$ cat src/rtl/adc_scan_ctrl.sv
// adc_scan_ctrl: scans enabled ADC channels through spi_master, addressing the mux one frame
// ahead, and queues channel-tagged results in a first-word-fall-through FIFO.
`default_nettype none

module adc_scan_ctrl #(
  parameter int DATA_WIDTH = 16,
  parameter int NUM_CH     = 8,
  parameter int CH_WIDTH   = 3,
  parameter int CMD_SHIFT  = 11,
  parameter int GAP_CYCLES = 4,
  parameter int FIFO_DEPTH = 4
) (
  input  logic                  clk,
  input  logic                  rst,
  input  logic                  scan_start,
  input  logic                  cont,
  input  logic [NUM_CH-1:0]     ch_mask,
  output logic                  spi_start,
  output logic [DATA_WIDTH-1:0] spi_data_in,
  input  logic                  spi_busy,
  input  logic                  spi_new_data,
  input  logic [DATA_WIDTH-1:0] spi_data_out,
  output logic [DATA_WIDTH-1:0] sample_data,
  output logic [CH_WIDTH-1:0]   sample_ch,
  output logic                  sample_valid,
  input  logic                  sample_ready,
  output logic                  scan_busy,
  output logic                  scan_done,
  output logic                  overflow,
  input  logic                  overflow_clr
);

  localparam int PTR_W  = (FIFO_DEPTH > 1) ? $clog2(FIFO_DEPTH) : 1;
  localparam int CNT_W  = PTR_W + 1;
  localparam int FR_W   = CH_WIDTH + 1;
  localparam int GAP_W  = $clog2(GAP_CYCLES + 1);
  localparam int WORD_W = CH_WIDTH + DATA_WIDTH;

  typedef enum logic [2:0] {
    S_IDLE  = 3'd0,
    S_START = 3'd1,
    S_WAIT  = 3'd2,
    S_GAP   = 3'd3,
    S_END   = 3'd4
  } state_t;

  state_t              state;
  logic [NUM_CH-1:0]   mask;
  logic [FR_W-1:0]     num_frames;
  logic [FR_W-1:0]     frame;
  logic [CH_WIDTH-1:0] cur_ch;
  logic [CH_WIDTH-1:0] prev_ch;
  logic [GAP_W-1:0]    gap_cnt;

  function automatic logic [CH_WIDTH-1:0] lowest_ch(input logic [NUM_CH-1:0] m);
    logic [CH_WIDTH-1:0] lo;
    lo = '0;
    for (int i = NUM_CH - 1; i >= 0; i--) begin
      if (m[i]) lo = CH_WIDTH'(i);
    end
    return lo;
  endfunction

  // Lowest enabled channel above cur, wrapping to the lowest enabled channel.
  function automatic logic [CH_WIDTH-1:0] next_ch(input logic [NUM_CH-1:0] m,
                                                  input logic [CH_WIDTH-1:0] cur);
    logic [CH_WIDTH-1:0] lo;
    logic [CH_WIDTH-1:0] hi;
    logic                hi_found;
    lo       = '0;
    hi       = '0;
    hi_found = 1'b0;
    for (int i = NUM_CH - 1; i >= 0; i--) begin
      if (m[i]) begin
        lo = CH_WIDTH'(i);
        if (i > int'(cur)) begin
          hi       = CH_WIDTH'(i);
          hi_found = 1'b1;
        end
      end
    end
    return hi_found ? hi : lo;
  endfunction

  function automatic logic [FR_W-1:0] popcount(input logic [NUM_CH-1:0] m);
    logic [FR_W-1:0] c;
    c = '0;
    for (int i = 0; i < NUM_CH; i++) begin
      c = c + FR_W'(m[i]);
    end
    return c;
  endfunction

  assign scan_busy = (state != S_IDLE);

  always_ff @(posedge clk) begin
    if (rst) begin
      state       <= S_IDLE;
      mask        <= '0;
      num_frames  <= '0;
      frame       <= '0;
      cur_ch      <= '0;
      prev_ch     <= '0;
      gap_cnt     <= '0;
      spi_start   <= 1'b0;
      spi_data_in <= '0;
      scan_done   <= 1'b0;
    end else begin
      spi_start <= 1'b0;
      scan_done <= 1'b0;
      case (state)
        S_IDLE: begin
          if (scan_start && (ch_mask != '0)) begin
            mask       <= ch_mask;
            num_frames <= popcount(ch_mask);
            frame      <= '0;
            cur_ch     <= lowest_ch(ch_mask);
            state      <= S_START;
          end
        end
        S_START: begin
          if (!spi_busy) begin
            spi_start   <= 1'b1;
            spi_data_in <= DATA_WIDTH'(cur_ch) << CMD_SHIFT;
            state       <= S_WAIT;
          end
        end
        S_WAIT: begin
          if (spi_new_data) begin
            gap_cnt <= '0;
            state   <= S_GAP;
          end
        end
        S_GAP: begin
          if (gap_cnt == GAP_W'(GAP_CYCLES - 1)) begin
            if (frame == num_frames) begin
              scan_done <= 1'b1;
              state     <= S_END;
            end else begin
              frame   <= frame + 1'b1;
              prev_ch <= cur_ch;
              cur_ch  <= next_ch(mask, cur_ch);
              state   <= S_START;
            end
          end else begin
            gap_cnt <= gap_cnt + 1'b1;
          end
        end
        S_END: begin
          if (cont && (ch_mask != '0)) begin
            mask       <= ch_mask;
            num_frames <= popcount(ch_mask);
            frame      <= '0;
            cur_ch     <= lowest_ch(ch_mask);
            state      <= S_START;
          end else begin
            state <= S_IDLE;
          end
        end
        default: state <= S_IDLE;
      endcase
    end
  end

  // Frame 0 only primes the mux; its result belongs to no channel of this scan.
  logic              push;
  logic              pop;
  logic              full;
  logic              push_ok;
  logic [WORD_W-1:0] push_word;
  logic [WORD_W-1:0] head_word;

  logic [WORD_W-1:0] mem [FIFO_DEPTH];
  logic [PTR_W-1:0]  wr_ptr;
  logic [PTR_W-1:0]  rd_ptr;
  logic [CNT_W-1:0]  count;

  assign push      = (state == S_WAIT) && spi_new_data && (frame != '0);
  assign push_word = {prev_ch, spi_data_out};
  assign full      = (count == CNT_W'(FIFO_DEPTH));
  assign pop       = sample_valid && sample_ready;
  assign push_ok   = push && (!full || pop);

  assign sample_valid = (count != '0);
  assign head_word    = mem[rd_ptr];
  assign sample_data  = sample_valid ? head_word[DATA_WIDTH-1:0] : '0;
  assign sample_ch    = sample_valid ? head_word[WORD_W-1:DATA_WIDTH] : '0;

  always_ff @(posedge clk) begin
    if (push_ok) mem[wr_ptr] <= push_word;
  end

  always_ff @(posedge clk) begin
    if (rst) begin
      wr_ptr   <= '0;
      rd_ptr   <= '0;
      count    <= '0;
      overflow <= 1'b0;
    end else begin
      if (push_ok) wr_ptr <= wr_ptr + 1'b1;
      if (pop)     rd_ptr <= rd_ptr + 1'b1;
      case ({push_ok, pop})
        2'b10:   count <= count + 1'b1;
        2'b01:   count <= count - 1'b1;
        default: count <= count;
      endcase
      if (push && !push_ok) overflow <= 1'b1;
      else if (overflow_clr) overflow <= 1'b0;
    end
  end

endmodule

`default_nettype wire

$ cat config.mk
export PLATFORM = asap7
export DESIGN_NAME = adc_scan_ctrl
export DESIGN_NICKNAME = d
export VERILOG_FILES = /design/src/rtl/adc_scan_ctrl.sv
export SDC_FILE = /design/constraint.sdc
export NUM_CORES = 1
export LEC_CHECK = 0
export ABC_AREA = 0
export BUFFER_PORTS_ARGS = -buffer_cell BUFx2_ASAP7_75t_R
export CELL_PAD_IN_SITES_DETAIL_PLACEMENT = 0
export CELL_PAD_IN_SITES_GLOBAL_PLACEMENT = 2
export CORE_MARGIN = 0.5
export CORE_UTILIZATION = 35
export CORNER = BC
export DETAILED_ROUTE_END_ITERATION = 10
export PLACE_DENSITY_LB_ADDON = 0.1
export SYNTH_ARGS = -nofsm -noshare
export SYNTH_HDL_FRONTEND = slang
export SYNTH_SLANG_ARGS = --single-unit
$ cat constraint.sdc
# times in ps, capacitances in fF
create_clock -name clk -period 330 [get_ports clk]
set_clock_uncertainty 20 [all_clocks]
set_input_delay 66 -clock clk [delete_from_list [all_inputs] [get_ports clk]]
set_output_delay 66 -clock clk [all_outputs]
set_load 2 [all_outputs]
$ cat asap7_excerpts/config.mk
# Some lines of asap7/config.mk
# A value set with ?= is a default, which the design's own settings replace.
export DONT_USE_CELLS          = *x1p*_ASAP7* *xp*_ASAP7*
export DONT_USE_CELLS          += SDF* ICG*
export PLACE_DENSITY ?= 0.60
export MIN_ROUTING_LAYER       ?= M2
export MIN_CLK_ROUTING_LAYER   ?= M4
export MAX_ROUTING_LAYER       ?= M7
$ cat asap7_excerpts/tech.lef
# Some lines of asap7/lef/asap7_tech_1x_201209.lef
LAYER M1
  TYPE ROUTING ;
  DIRECTION VERTICAL ;
  PITCH 0.036 ;
  WIDTH 0.018 ;
END M1
LAYER M2
  TYPE ROUTING ;
  DIRECTION HORIZONTAL ;
  WIDTH 0.018 ;
  PITCH 0.045 0.036 ;
END M2
LAYER M3
  TYPE ROUTING ;
  DIRECTION VERTICAL ;
  PITCH 0.036 ;
  WIDTH 0.018 ;
END M3
LAYER M4
  TYPE ROUTING ;
  DIRECTION HORIZONTAL ;
  PITCH 0.048 ;
  WIDTH 0.024 ;
END M4
LAYER M5
  TYPE ROUTING ;
  DIRECTION VERTICAL ;
  PITCH 0.048 ;
  WIDTH 0.024 ;
END M5
LAYER M6
  TYPE ROUTING ;
  DIRECTION HORIZONTAL ;
  PITCH 0.064 ;
  WIDTH 0.032 ;
END M6
LAYER M7
  TYPE ROUTING ;
  DIRECTION VERTICAL ;
  PITCH 0.064 ;
  WIDTH 0.032 ;
  TYPE ROUTING ;
  DIRECTION VERTICAL ;
END M7
# Some lines of asap7/lef/asap7sc7p5t_28_R_1x_220121a.lef
SITE asap7sc7p5t
  CLASS CORE ;
  SIZE 0.054 BY 0.270 ;
END asap7sc7p5t
$ cat asap7_excerpts/setRC.tcl
# Some lines of asap7/setRC.tcl
# kohm/um and fF/um, for estimates until the routed wires are extracted.
set_layer_rc -layer M2 -resistance 4.62311E-02 -capacitance 1.84542E-01
set_layer_rc -layer M3 -resistance 3.63251E-02 -capacitance 1.53955E-01
set_layer_rc -layer M4 -resistance 2.03083E-02 -capacitance 1.89434E-01
set_layer_rc -layer M5 -resistance 1.93005E-02 -capacitance 1.71593E-01
set_layer_rc -layer M6 -resistance 1.18619E-02 -capacitance 1.76146E-01
set_layer_rc -layer M7 -resistance 1.25311E-02 -capacitance 1.47030E-01
set_wire_rc -signal -resistance 3.23151E-02 -capacitance 1.73323E-01
set_wire_rc -clock -resistance 5.13971E-02 -capacitance 1.44549E-01
$ cat asap7_excerpts/cells.lib
/* Excerpt of the cell library that the flow read, with its values unchanged. It holds, for a
   selection of cell families, the type with the most total area after synthesis of run 1. It also
   covers part of the worst setup path after layout of run 1. Some of that path's arcs have their
   delay table, in full. Further tables are examples, with their first few index points only. All
   files have the units and conditions of the first. Everything else is left out. */
/* asap7/lib/NLDM/asap7sc7p5t_INVBUF_RVT_FF_nldm_220122.lib.gz */
library (asap7sc7p5t_INVBUF_RVT_FF_nldm_211120) {
  delay_model : table_lookup;
  capacitive_load_unit (1,ff);
  leakage_power_unit : "1pW";
  time_unit : "1ps";
  voltage_unit : "1V";
  nom_temperature : 0;
  nom_voltage : 0.77;
  operating_conditions (PVT_0P77V_0C) {
    process : 1;
    temperature : 0;
    voltage : 0.77;
  }
  lu_table_template (delay_template_7x7_x1) {
    variable_1 : input_net_transition;
    variable_2 : total_output_net_capacitance;
  }
  cell (BUFx6f_ASAP7_75t_R) {
    area : 0.1458;
    pin (Y) {
      direction : output;
      function : "A";
      timing () {
        related_pin : "A";
        timing_sense : positive_unate;
        timing_type : combinational;
        cell_fall (delay_template_7x7_x1) {
          index_1 ("5, 10, 20, 40, 80, 160, 320");
          index_2 ("2.88, 5.76, 11.52, 23.04, 46.08, 92.16, 184.32");
          values ( \
            "11.6621, 13.293, 16.0337, 20.8956, 30.1405, 48.369, 84.7359", \
            "13.3651, 14.9841, 17.745, 22.5971, 31.841, 50.0699, 86.4332", \
            "16.4406, 18.0847, 20.795, 25.6444, 34.9128, 53.1437, 89.5148", \
            "20.8547, 22.59, 25.426, 30.38, 39.6808, 57.9089, 94.2168", \
            "27.0463, 28.9333, 31.9833, 37.1106, 46.4456, 64.7215, 101.006", \
            "35.7222, 37.8226, 41.1084, 46.4533, 55.8543, 74.0139, 110.301", \
            "48.2373, 50.5824, 54.2681, 60.1279, 69.7688, 87.9994, 124.265" \
          );
        }
      }
    }
    pin (A) {
      direction : input;
      capacitance : 1.33316;
    }
  }
}
/* asap7/lib/NLDM/asap7sc7p5t_OA_RVT_FF_nldm_211120.lib.gz */
library (asap7sc7p5t_OA_RVT_FF_nldm_211120) {
  lu_table_template (delay_template_7x7_x1) {
    variable_1 : input_net_transition;
    variable_2 : total_output_net_capacitance;
  }
  power_lut_template (power_template_7x7_x1) {
    variable_1 : input_transition_time;
    variable_2 : total_output_net_capacitance;
  }
  cell (OA211x2_ASAP7_75t_R) {
    area : 0.11664;
    leakage_power () {
      value : 109.87;
    }
    pin (Y) {
      direction : output;
      function : "(A1 * B * C) + (A2 * B * C)";
      timing () {
        related_pin : "A2";
        timing_sense : positive_unate;
        timing_type : combinational;
        cell_fall (delay_template_7x7_x1) {
          index_1 ("5, 10, 20, 40, 80, 160, 320");
          index_2 ("1.44, 2.88, 5.76, 11.52, 23.04, 46.08, 92.16");
          values ( \
            "22.2619, 25.0591, 29.6048, 37.3094, 51.3001, 78.3218, 131.979", \
            "23.5575, 26.3436, 30.8953, 38.6125, 52.609, 79.6357, 133.335", \
            "26.6167, 29.4031, 33.9049, 41.622, 55.6125, 82.6471, 136.315", \
            "32.2548, 35.0184, 39.5436, 47.3294, 61.2242, 88.2751, 141.917", \
            "40.6716, 43.6046, 48.3554, 56.2732, 70.4795, 97.5142, 151.143", \
            "52.8442, 56.0481, 61.1071, 69.2472, 83.2346, 110.642, 164.012", \
            "70.808, 74.3536, 79.8881, 88.4913, 102.952, 129.892, 183.625" \
          );
        }
      }
      internal_power () {
        related_pin : "C";
        when : "(!A1 * A2 * B)";
        rise_power (power_template_7x7_x1) {
          index_1 ("5, 10");
          index_2 ("1.44, 2.88, 5.76");
          values ( \
            "0.241871, 0.248194, 0.257926", \
            "0.239628, 0.245737, 0.255553" \
          );
        }
      }
    }
    pin (A1) {
      direction : input;
      capacitance : 0.541166;
    }
    pin (A2) {
      direction : input;
      capacitance : 0.570419;
    }
    pin (B) {
      direction : input;
      capacitance : 0.437017;
    }
    pin (C) {
      direction : input;
      capacitance : 0.447261;
    }
  }
}
/* asap7/lib/NLDM/asap7sc7p5t_SIMPLE_RVT_FF_nldm_211120.lib.gz */
library (asap7sc7p5t_SIMPLE_RVT_FF_nldm_250407) {
  cell (NAND2x1_ASAP7_75t_R) {
    area : 0.08748;
    cell_leakage_power : 73.0228;
    leakage_power () {
      value : 73.0228;
    }
    pin (Y) {
      direction : output;
      function : "(!A) + (!B)";
    }
    pin (A) {
      direction : input;
      capacitance : 1.07898;
    }
    pin (B) {
      direction : input;
      capacitance : 1.08055;
    }
  }
  cell (NOR2x1_ASAP7_75t_R) {
    area : 0.08748;
    cell_leakage_power : 45.8729;
    leakage_power () {
      value : 45.8729;
    }
    pin (Y) {
      direction : output;
      function : "(!A * !B)";
    }
    pin (A) {
      direction : input;
      capacitance : 1.08944;
    }
    pin (B) {
      direction : input;
      capacitance : 1.10419;
    }
  }
}
/* asap7/lib/NLDM/asap7sc7p5t_SEQ_RVT_FF_nldm_220123.lib */
library (asap7sc7p5t_SEQ_RVT_FF_nldm_220123) {
  lu_table_template (delay_template_7x7) {
    variable_1 : input_net_transition;
    variable_2 : total_output_net_capacitance;
  }
  power_lut_template (passive_power_template_7x1) {
    variable_1 : input_transition_time;
  }
  cell (DFFHQNx1_ASAP7_75t_R) {
    area : 0.2916;
    leakage_power () {
      value : 150.698;
    }
    pin (QN) {
      direction : output;
      function : "IQN";
    }
    pin (CLK) {
      direction : input;
      capacitance : 0.52201;
      internal_power () {
        when : "(!D * !QN)";
        fall_power (passive_power_template_7x1) {
          index_1 ("5, 10, 20");
          values ( \
            "0.729938, 0.724046, 0.718802" \
          );
        }
      }
    }
    pin (D) {
      direction : input;
      capacitance : 0.62135;
    }
    ff (IQN,IQNN) {
      clocked_on : "CLK";
      next_state : "!D";
    }
  }
  cell (DFFHQNx2_ASAP7_75t_R) {
    area : 0.30618;
    pin (QN) {
      direction : output;
      function : "IQN";
      timing () {
        related_pin : "CLK";
        timing_sense : non_unate;
        timing_type : rising_edge;
        cell_fall (delay_template_7x7) {
          index_1 ("5, 10, 20, 40, 80, 160, 320");
          index_2 ("1.44, 2.88, 5.76, 11.52, 23.04, 46.08, 92.16");
          values ( \
            "39.9083, 43.9944, 50.5164, 60.307, 76.102, 104.324, 158.391", \
            "41.4538, 45.5373, 52.0612, 61.8517, 77.669, 105.848, 159.919", \
            "44.188, 48.2708, 54.794, 64.5851, 80.403, 108.583, 162.654", \
            "48.1432, 52.2227, 58.7419, 68.5314, 84.3531, 112.534, 166.609", \
            "53.3144, 57.3981, 63.9267, 73.7042, 89.5405, 117.754, 171.809", \
            "59.9845, 64.0592, 70.5744, 80.354, 96.1821, 124.364, 178.501", \
            "68.22, 72.2877, 78.7983, 88.5969, 104.403, 132.608, 186.727" \
          );
        }
      }
    }
    pin (CLK) {
      direction : input;
      capacitance : 0.521959;
    }
    pin (D) {
      direction : input;
      capacitance : 0.621553;
    }
    ff (IQN,IQNN) {
      clocked_on : "CLK";
      next_state : "!D";
    }
  }
}
# Word level (Yosys, flattened, before mapping)
# Memories as Yosys holds them, arrays and structs flattened. A register that Yosys moved wholly into a read port is not among the register bits.
# Cells that the tools add are included.
[op_classes]
n_bitwise = 5
eq_ne = 16
reduce_logical = 28
n_addsub = 13
mux = 94
n_lt_le_gt_ge = 7
[op_table]
columns = ["operator", "count"]
rows = [
  ["3-bit 2-to-1 mux", 47],
  ["1-bit 2-to-1 mux", 29],
  ["4-bit 2-to-1 mux", 6],
  ["4-bit by 1-bit adder with 4-bit output", 4],
  ["16-bit 2-to-1 mux", 1],
  ["8-bit 2-to-1 mux", 2],
  ["8-bit one-hot mux with 2 select lines", 1],
  ["3-bit one-hot mux with 5 select lines", 1],
  ["2-bit inequality test, second input constant", 7],
  ["3-bit > comparator, first input constant", 4],
  ["3-bit one-hot mux with 2 select lines", 2],
  ["4-bit one-hot mux with 3 select lines", 1],
  ["3-bit by 2-bit == test with 1-bit output, second input constant", 3],
  ["3-bit one-hot mux with 3 select lines", 1],
  ["3-bit AND reduction", 3],
  ["3-bit nonzero test", 3],
  ["4-bit one-hot mux with 2 select lines", 1],
  ["2-bit nonzero test", 4],
  ["8-bit nonzero test", 1],
  ["1-bit logical AND", 7],
  ["3-bit by 1-bit adder with 3-bit output, second input constant", 2],
  ["3-bit == test, second input constant", 2],
  ["2-bit by 3-bit > comparator with 1-bit output, first input constant", 2],
  ["1-bit NOT", 5],
  ["21 further kinds", 24],
]
[word_totals]
output_inout_bits = 40
word_cells = 178
regBits = 41
ram_bits = 76
n_memories = 1
[memory_table]
columns = ["name", "depth", "word_bits", "read_ports", "rd_ports_with_merged_regs", "wr", "line", "rtl"]
rows = [
  ["mem", 4, 19, 1, 1, 1, "173", "logic [WORD_W-1:0] mem [FIFO_DEPTH];"],
]

# Logic depth before layout (Yosys ltp)
# Gate-level depths: netlist of run 1.
[depth]
ltp_word = 27
ltp_mapped = 11

# Least setup slack after synthesis of run 1
# OpenSTA, ideal clock, no wires.
[synth_path]
path_kind = "input port to flip-flop"
startpoint = "input port ch_mask[0]"
endpoint = "register num_frames[1]"
path_slack_ps = -24.9
setup_ps = 15.2
t_required_ps = 294.8
n_path_buf = 0
arrival_time_ps = 319.6
cell_stages = 10
cell_sequence = "INVx1 -> FAx1 -> FAx1 -> INVx1 -> FAx1 -> INVx1 -> NAND2x1 -> XNOR2x2 -> XNOR2x2 -> OA211x2"
[synth_via]
elab_chain_len = 9
elab_cells_between_ends = 16
[synth_lines]
columns = ["item", "line", "rtl"]
rows = [
  ["start, declared", "17", "input logic [NUM_CH-1:0] ch_mask,"],
  ["1-bit by 1-bit adder with 2-bit output", "89", "c = c + FR_W'(m[i]);"],
  ["2-bit by 1-bit adder with 3-bit output", "89", ""],
  ["3-bit by 1-bit adder with 4-bit output", "89", ""],
  ["4-bit by 1-bit adder with 4-bit output (4 in a row)", "89", ""],
  ["4-bit 2-to-1 mux (on tied branches)", "150, 113", ""],
  ["4-bit one-hot mux with 2 select lines", "111", "case (state)"],
  ["end signal, assigned", "115", "num_frames <= popcount(ch_mask);"],
  ["end signal, assigned", "152", "num_frames <= popcount(ch_mask);"],
  ["end, declared", "49", "logic [FR_W-1:0] num_frames;"],
]
# Several ways; a longest one is shown, not always the timed one. The select of a mux whose other input is x is not followed.
# A chain may end at the register's enable or synchronous reset.

# Cells and area after synthesis of run 1, for the excerpt's cell types
[synth_cell_usage]
columns = ["lib_cell", "count", "area_um2"]
rows = [
  ["DFFHQNx1", 119, 34.700],
  ["OA211x2", 62, 7.232],
  ["NAND2x1", 77, 6.736],
  ["NOR2x1", 74, 6.474],
  ["BUFx6f", 6, 0.875],
  ["types not in the excerpt (37)", 378, 35.065],
  ["all cells", 716, 91.081],
]

# Slew, load and delay along the final worst setup path of run 1
# With extracted wires. A load is pins plus wire; the timer also models wire resistance, so a delay can differ from the table's value at that load.
[layout_path_start]
path_kind = "flip-flop to output port"
launch_clock_arrival_ps = 59.9
[layout_arcs]
columns = ["lib_cell", "pins", "edge_in_out", "wire_delay_in_ps", "input_transition_ps", "fanout", "output_load_fF", "cell_delay_ps", "t_out_ps"]
rows = [
  ["DFFHQNx2", "CLK -> QN", "rise -> fall", 0.0, 10.7, 1, 1.41, 41.6, 101.4],
  ["BUFx6f", "A -> Y", "fall -> fall", 0.1, 15.9, 76, 73.31, 30.6, 132.1],
  ["OA211x2", "A2 -> Y", "fall -> fall", 29.2, 113.0, 1, 0.86, 44.5, 205.7],
  ["OA21x2", "A2 -> Y", "fall -> fall", 0.1, 11.6, 1, 0.76, 17.6, 223.4],
  ["BUFx2", "A -> Y", "fall -> fall", 0.1, 6.6, 1, 2.11, 14.9, 238.4],
]
[layout_capture]
arrival_time_ps = 238.5
t_required_ps = 244.0
path_slack_ps = 5.5

==> metrics, run 1 <==
status completed; H-tree depth reported by CTS 4; first-pass GRT wire length 2770 um; number of global-route vias before repair 5746; register area 34.7 um2; Rows 59; reg2reg start state[0]$_SDFFE_PP0P_; CP Launch Type register; Bufs on Longest Clock Path 2; Hold Startpoint rst; fin crit period 325 ps; final non-filler cell total 901; Critical Path RT 244 ps; Area growth, synth to finish 11.2%; total CTS buffers 17; fin. max-slew vios 0; Slew HR between 60% and 70%; Vias ~6000; final hold vios 0; Starting Density 35.7%; Placer Congestion 0.518; max-cap violations 0; sequential fraction of the synthesis area between 30% and 40%; Worst-Skew Late Latency just over 60 ps; DRC 0; dpl hpwl 1110 um; Initial DRT Pass Iterations 4; WHS 2.28 ps; RSZ-0062 raised after global routing no; post-DR wirelength/cell between 1.5 and 2 um; cells after synthesis just over 700; clock root cell BUFx4; Fillers 1250; Worst setup EP type output port; critical path type reg -> out; Register-to-Register Path Depth 7; Final WS setup 5.49 ps; critical path arrival 239 ps; WL final 1720 um; period utilization between 90 and 100%; # setup viols final 0; most common cell after layout, fill and taps aside DFFHQNx1; GRT Total Usage 7.23%; width of the chip 17.1 um; Iter 0 DRT Violations 91; M4 WL 86 um; Slowest-stage cell, CP OA211x2; Max FO, Critical Path 76; crit-path max cell delay 44 ps; YS warnings 1; # diodes 0; I/O Pins 72; CTS tree done; P_leak 71.0 nW; flop-to-flop setup slack 57 ps; Final Power ~1.6 mW; WP buf/inv 2; Crit path max-delay family compound AO/OA/AOI/OAI gates; worst-case hold path end point num_frames[0]$_SDFFE_PP0P_; Die H 17.1 um; die area approximately 290 um2; share of cells above drive strength 1 around two fifths; CORE AREA 255 um2; most frequent cells in the layout DFFHQNx1 (118), INVx1 (86), NAND2x1 (77); Layout Nets 805; syn avg cell area 0.127 um2; Post-Syn Area 91.1 um2; Vias/cell 6.64; hold path cells 2; hold crit path type in -> reg; pin count of the biggest net entering global routing between 70 and 80; M3 wire len 844 um; total global routing overflow 0; Setup Buffers After CTS 0; Unique masters post-synth 42; clock sink count 119; Port Buffer Count 58; worst slew pin tran 122 ps; M2 wire length between 700 and 800 um; Yosys reg bits approximately 120; P per Cell Area 15300 nW/um2; Final ANT Viol Nets 0; RR Endpoint mem[2][10]$_DFFE_PP_; pre-CTS worst setup slack -43.5 ps; CTS clk-pin slew, worst paths 12 ps; Max Clk Rate 3080 MHz; crit path cell chain BUFx6f, OA211x2, OA21x2, BUFx2; worst vdd ir 0.00454 V; Placed Cells between 800 and 900; area of the multi-input gates approximately 46 um2
[Yosys cell counts (all sizes together)]
library cell	n	area, um2
AND4	9	0.933
BUF	60	6.59
NOR2	75	6.62
NAND2	77	6.74
INV	89	3.89
AO32	3	0.350
AOI21	4	0.467
AOI211	5	0.875
OAI22	3	0.437
NAND3	1	0.160
AOI221	3	0.612
FA	3	0.612
OR3	10	0.919
TIELO	1	0.0437
DFFHQN	119	34.7
XOR2	2	0.321
OA21	39	3.98
AO221	1	0.146
AO33	1	0.146
AND3	19	1.82
XNOR2	10	1.60
AO22	3	0.394
OR5	2	0.248
AO31	1	0.233
OR2	7	0.612
AND2	11	0.962
OA211	62	7.23
OAI21	2	0.233
OR4	6	0.612
MAJ	1	0.131
AO21	87	8.46
[through the flow]
stage                     setup TNS [ps]  instance area, um2  util, %
after detailed placement            -135                94.7     37.1
final                                  0                 101     39.6
after CTS                              0                 101     39.5
after global routing                   0                 101     39.6
after floorplan                    -35.7                91.8        -
after global placement              -127                94.7     37.1
[what timing repair did]
item                                    CTS  global route
endpoints found under the hold margin     3            11
endpoints found under the setup margin    0             0
resized for setup                         0             0
hold buffers                              3             5
[layer usage]
layer	global-route usage (%)	part of all wire, %	vias up
M6	0	0	0
M2	16.6	44	3258
M3	14.8	49	198
M5	1.57	1.9	0
M4	2.19	5.0	53
M7	0	0	-
M1	-	-	2470
[report_power, final]
| part | switching [mW] | internal, mW |
|---|---|---|
| Combinational | 0.110 | 0.116 |
| Sequential | 0.0298 | 0.577 |
| Clock | 0.264 | 0.457 |
| Total | 0.403 | 1.15 |
[sequential cells by signal, summed over array words and instances (netlist names), 2 cells and up, named ones only]
signal and count:
prev_ch 3, spi_data_in 3, state 3, count 3
mask 8, gap_cnt 3, mem 76, rd_ptr 2
frame 4, num_frames 4, wr_ptr 2, cur_ch 3
[how the worst max path moves through the flow]
stage	startpoint	to	slack, ps	depth (start not counted)
2_1_floorplan	ch_mask[1]	num_frames[1]$_SDFFE_PP0P_	-20	10
3_3_place_gp	ch_mask[1]	num_frames[1]$_SDFFE_PP0P_	-42	11
3_5_place_dp	ch_mask[1]	num_frames[1]$_SDFFE_PP0P_	-43	11
4_1_cts	register	sample_data[12]	14	4
5_1_grt	register	sample_data[12]	2	4
6_report	register	sample_data[13]	5	4
[cell families (layout without fill, tap and decap cells)]
kind of cell	count (synthesis)	in the layout	share of synthesized area [%]
buf+inv	149	204	11.5
compound gates	214	214	25.9
other cells	1	13	0.0480
flops	119	119	38.1
fa+ha+maj	4	4	0.816
simple gates	217	217	21.5
xor+xnor	12	12	2.11
[cell type report]
class	count	area share [%]
Multi-Input combinational cell	447	45.3
Sequential cell	119	34.3
Timing Repair Buffer	83	6.51
Clock buffer	23	5.04
Inverter	89	4.06
Tap cell	118	3.40
Clock inverter	9	0.878
Tie cell	13	0.561
(Power assumes the default switching activity.)
==> inputs of run 2 (changes only) <==
--- a/config.mk
+++ b/config.mk
@@ -5,7 +5,7 @@
 export SDC_FILE = /design/constraint.sdc
 export NUM_CORES = 1
 export LEC_CHECK = 0
-export ABC_AREA = 0
+export ABC_AREA = 1
 export BUFFER_PORTS_ARGS = -buffer_cell BUFx2_ASAP7_75t_R
 export CELL_PAD_IN_SITES_DETAIL_PLACEMENT = 0
 export CELL_PAD_IN_SITES_GLOBAL_PLACEMENT = 2
==> metrics, run 2 <==
share of cells above drive strength 1 33.8%; Slew HR 62.8%; top post-synthesis cells by area DFFHQNx1 (39%), OA21x2 (11%), NAND2x1 (10%), AO21x1 (8.9%), AOI21x1 (5.7%); syn avg cell area 0.128 um2; most numerous cell in the Yosys netlist DFFHQNx1; Synth Flop Type DFFHQNx1; Fillers 1289; # diodes 0; number of global-route vias before repair 5629; total CTS buffers 17; M3 wire len 813 um; crit-path max cell delay 47 ps; CP Launch Type register; M4 WL 95 um; post-DR wirelength/cell roughly 1.9 um; Bufs on Longest Clock Path 2; Pint ~1.8 mW; Levels on crit path 5; WHS 2.44 ps; FFs w/ async S/R, synth 0%; status completed; YS warnings 1; WP buf/inv 2; Synth top area share 38.9%; CTS tree done; die area approximately 290 um2; Placed Cells roughly 850; CORE AREA 249 um2; Post-Syn Area 89.3 um2; M2 wire length ~740 um; WL final 1690 um; most used cell, CP AO21x1; critical path type reg -> out; first-pass GRT wire length 2700 um; dpl hpwl roughly 1200 um; fin crit period 314 ps; Unique masters post-synth 36; pin count of the biggest net entering global routing 39; Vias 5880; combinational group share of total power between 30% and 40%; Max Clk Rate 3190 MHz; Iter 0 DRT Violations 91; final hold vios 0; hold crit path type in -> reg; crit path cell chain INVx1, AO21x1, AO21x1, AOI21x1, BUFx2; RSZ-0062 raised after global routing no; P per Cell Area 26900 nW/um2; Crit path max-delay family buffers and inverters; Layout Nets ~800; Final ANT Viol Nets 0; Top reg by flops mem; total global routing overflow 0; Placer Congestion 0.532; P_leak 66.8 nW; Clk network pwr share 30.1%; width of the chip ~17 um; DRC 0; Initial DRT Pass Iterations 4; Switch Pwr 0.930 mW; top cell type by total area after synthesis DFFHQNx1; largest registers mem (76), mask (8); Rows between 50 and 60; max-cap violations 0; clock sink count 119; Port Buffer Count 58; H-tree depth reported by CTS 4; Slowest-stage cell, CP INVx1; hold path cells 2; final non-filler cell total 896; Register-to-Register Path Depth 9; GRT Total Usage under 10%; cells after synthesis 697; worst vdd ir between 0.005 and 0.006 V; switching share of power between 30 and 40%; sequential fraction of the synthesis area around 39%; fin. max-slew vios 0; Area growth, synth to finish 14.2%; Yosys reg bits between 100 and 150; worst slew pin tran between 100 and 150 ps; Starting Density 35.9%; Die H 17.0 um; I/O Pins 72; Worst setup EP type output port; Flop pwr share 30.1%; most common cell after layout, fill and taps aside DFFHQNx1; CTS clk-pin slew, worst paths 12 ps; Worst-Skew Late Latency 63 ps; most frequent cells in the layout DFFHQNx1 (119), NAND2x1 (107), OA21x2 (94); Vias/cell between 6 and 7; # setup viols final 0; synth cell count leaders DFFHQNx1 (119), NAND2x1 (107), OA21x2 (94); clock root cell BUFx4; max FFs per register 76; period utilization 95.1%; critical path arrival around 230 ps; Critical Path RT 244 ps; Max FO, Critical Path 19
run 2: cell count changes after synthesis, moves of 8 or more:
cell,delta
INVx1,-30
AO21x1,+62
AO21x2,-58
OR3x1,-8
OAI21x1,+17
XNOR2x2,-9
NOR2x1,-44
OA211x2,-53
NAND2x1,+30
OA21x2,+55
AOI21x1,+40
run 2: cell families after synthesis:
logic type      count (synthesis)  synth area share [%]
other cells                     1                0.0490
compound gates                261                  29.9
buf+inv                       114                  9.05
fa+ha+maj                       3                 0.686
flops                         119                  38.9
simple gates                  190                  19.9
xor+xnor                        9                  1.62
run 2: metrics by stage:
| step | worst slack (ps) | setup TNS, ps | total power [mW] | util, % | area, um2 |
|---|---|---|---|---|---|
| 3_3_place_gp | -12.2 | -18.9 | 1.94 | 37.9 | 94.3 |
| 3_5_place_dp | -18.5 | -33.6 | 1.95 | 37.9 | 94.3 |
| 6_report | 16.3 | 0 | 2.75 | 41.0 | 102 |
| 5_1_grt | 1.20 | 0 | 2.84 | 41.0 | 102 |
| 4_1_cts | 11.2 | 0 | 2.77 | 40.8 | 102 |
| 2_1_floorplan | 3.62 | 0 | 1.74 | - | 89.8 |
run 2: cell type report:
cell class                 instances  area (um2)  area share, %
clock buffer                      28        6.63           6.51
clock inverter                     4       0.321          0.315
inverter                          63        2.87           2.82
multi-input combinational        463        46.4           45.5
sequential                       119        34.7           34.0
tap                              116        3.38           3.32
tie                               13       0.569          0.558
timing repair buffer              90        7.06           6.92
run 2: worst paths after layout:
check,from,endpoint,slack (ps)
worst max-delay path,register,sample_ch[0],16
worst min-delay path,spi_data_out[14],mem[0][14]$_DFFE_PP_,2
worst max register to register,frame[1]$_SDFFE_PP0P_,mem[1][7]$_DFFE_PP_,61
worst min register to register,frame[3]$_SDFFE_PP0P_,frame[3]$_SDFFE_PP0P_,21
run 2: worst register-to-register path: stages, from the launching register on:
cell and delay, ps:
DFFHQNx1 51, NAND2x1 14, OR3x2 29, NAND2x2 14
INVx2 8, NAND2x2 14, NOR2x2 18, NAND2x2 32
BUFx6f 38, OA21x2 21
run 2: repair_timing:
action | 4_1_cts | 5_1_grt
hold buffers | 4 | 6
setup buffers | 0 | 0
endpoints found under the hold margin | 10 | 12
gates resized for setup | 0 | 0
setup endpoints to repair | 0 | 0
run 2: layer usage:
metal	GRT usage [%]	vias to the layer above	part of all wire [%]
M1	-	2418	-
M2	17.4	3186	44
M3	14.7	220	48
M4	2.42	56	5.6
M5	1.82	0	1.9
M6	0	0	0
M7	0	-	0
run 2: power groups by stage:
stage / Clock (mW) / Sequential, mW / Combinational [mW]
after floorplan: 0 / 0.822 / 0.920
after global placement: 0 / 0.846 / 1.10
after detailed placement: 0 / 0.847 / 1.10
after CTS: 0.835 / 0.829 / 1.10
after global routing: 0.855 / 0.835 / 1.15
final: 0.827 / 0.828 / 1.09
==> inputs of run 3 (changes only) <==
--- a/config.mk
+++ b/config.mk
@@ -6,13 +6,13 @@
 export NUM_CORES = 1
 export LEC_CHECK = 0
 export ABC_AREA = 1
-export BUFFER_PORTS_ARGS = -buffer_cell BUFx2_ASAP7_75t_R
 export CELL_PAD_IN_SITES_DETAIL_PLACEMENT = 0
 export CELL_PAD_IN_SITES_GLOBAL_PLACEMENT = 2
 export CORE_MARGIN = 0.5
-export CORE_UTILIZATION = 35
+export CORE_UTILIZATION = 38
 export CORNER = BC
 export DETAILED_ROUTE_END_ITERATION = 10
+export DONT_BUFFER_PORTS = 1
 export PLACE_DENSITY_LB_ADDON = 0.1
 export SYNTH_ARGS = -nofsm -noshare
 export SYNTH_HDL_FRONTEND = slang
==> metrics, run 3 (synthesized netlist as in run 2, its figures left out) <==
worst vdd ir 0.00528 V; dpl hpwl between 1000 and 1500 um; max-cap violations 0; Placer Congestion between 0.5 and 0.6; Worst setup EP type output port; Clk network pwr share 28.8%; pin count of the biggest net entering global routing 39; clock root cell BUFx4; pre-CTS worst setup slack 1.48 ps; Iter 0 DRT Violations 64; Fillers ~1200; Rows 56; final hold vios 0; Layout Nets approximately 770; WHS 3.75 ps; die area between 200 and 300 um2; Port Buffer Count 0; Critical Path RT 244 ps; Flop pwr share 32.3%; Vias/cell around 6.7; largest registers mem (76), mask (8); H-tree depth reported by CTS 4; fin. max-slew vios 0; width of the chip 16.3 um; CTS tree done; setup TNS 0 ps; Worst-Skew Late Latency slightly above 60 ps; total CTS buffers 17; Slew HR 65.5%; Bufs on Longest Clock Path 2; P_leak approximately 64 nW; fin crit period 314 ps; clock sink count 119; most frequent cells in the layout DFFHQNx1 (119), NAND2x1 (107), OA21x2 (94); combinational group share of total power 38.8%; RSZ-0062 raised after global routing no; worst slew pin tran 110 ps; hold crit path type in -> reg; P per Cell Area 26000 nW/um2; Placed Cells just under 800; Setup Buffers After CTS 0; # diodes 0; Starting Density 38.6%; period utilization 95.1%; register area 34.7 um2; Switch Pwr 0.900 mW; Final ANT Viol Nets 0; GRT Total Usage 7.99%; Max Clk Rate about 3200 MHz; CP Launch Type register; post-DR wirelength/cell 1.93 um; critical path arrival 228 ps; DRC 0; number of global-route vias before repair roughly 5600; share of cells above drive strength 1 a little under a third; cts-stage hold buffer count 37; CORE AREA 231 um2; Max FO, Critical Path 24; max FFs per register 76; area of the multi-input gates 46.4 um2; switching share of power between 30% and 40%; first-pass GRT wire length 2720 um; CTS clk-pin slew, worst paths 11 ps; critical path type reg -> out; Die H around 16 um; # resized after CTS 0; Area growth, synth to finish 10.3%; Pint 1.66 mW; Top reg by flops mem; Final WS setup 16.1 ps; WL final 1660 um; most common cell after layout, fill and taps aside DFFHQNx1; status completed; total global routing overflow 0; # setup viols final 0; Initial DRT Pass Iterations 4; Vias roughly 5700; final non-filler cell total 857; I/O Pins 72
run 3: changes by cell type in the layout (fill, tap and decap cells not counted), sizes merged:
cell	change
BUF	-37
INV	+2
run 3: worst max-delay path, cell delays in order (launching register included):
cell and delay, ps:
DFFHQNx1 39, INVx1 36, BUFx6f 32, AO21x1 21, AO21x1 17, AOI21x1 14
run 3: metal layers:
| layer | wire (um) | up-vias | part of all wire, % | GRT usage (%) |
|---|---|---|---|---|
| M1 | - | 2348 | - | - |
| M2 | 729 | 3106 | 44 | 18.6 |
| M3 | 805 | 212 | 49 | 16.1 |
| M4 | 88 | 45 | 5.3 | 2.11 |
| M5 | 33 | 0 | 2.0 | 2.12 |
| M6 | 0 | 0 | 0 | 0 |
| M7 | 0 | - | 0 | 0 |
run 3: power groups by stage:
stage | sequential, mW | combinational [mW] | clock [mW]
finish | 0.828 | 0.995 | 0.738
global route | 0.836 | 1.05 | 0.767
CTS | 0.829 | 1.01 | 0.748
detailed placement | 0.847 | 0.979 | 0
global placement | 0.846 | 0.976 | 0
floorplan | 0.822 | 0.920 | 0
run 3: path summary, 6_finish.rpt:
check / to / startpoint / cells past startpoint / slack, ps
hold reg to reg: frame[3]$_SDFFE_PP0P_ / frame[3]$_SDFFE_PP0P_ / 1 / 22
setup reg to reg: mem[1][18]$_DFFE_PP_ / frame[0]$_SDFFE_PP0P_ / 9 / 62
setup / recovery: sample_ch[0] / register / 5 / 16
hold / removal: mem[2][6]$_DFFE_PP_ / spi_data_out[6] / 2 / 4
run 3: final cells by class:
type	count	share of cell area, %
Sequential cell	119	35.2
Tie cell	13	0.578
Timing Repair Buffer	55	4.53
Clock buffer	26	5.73
Tap cell	112	3.32
Multi-Input combinational cell	463	47.2
Clock inverter	6	0.518
Inverter	63	2.92
run 3: through the flow:
step | area [um2] | util, % | power [mW]
floorplan | 89.8 | - | 1.74
global placement | 89.4 | 38.7 | 1.82
detailed placement | 89.4 | 38.7 | 1.83
CTS | 98.2 | 42.5 | 2.59
global route | 98.5 | 42.6 | 2.66
finish | 98.5 | 42.6 | 2.56
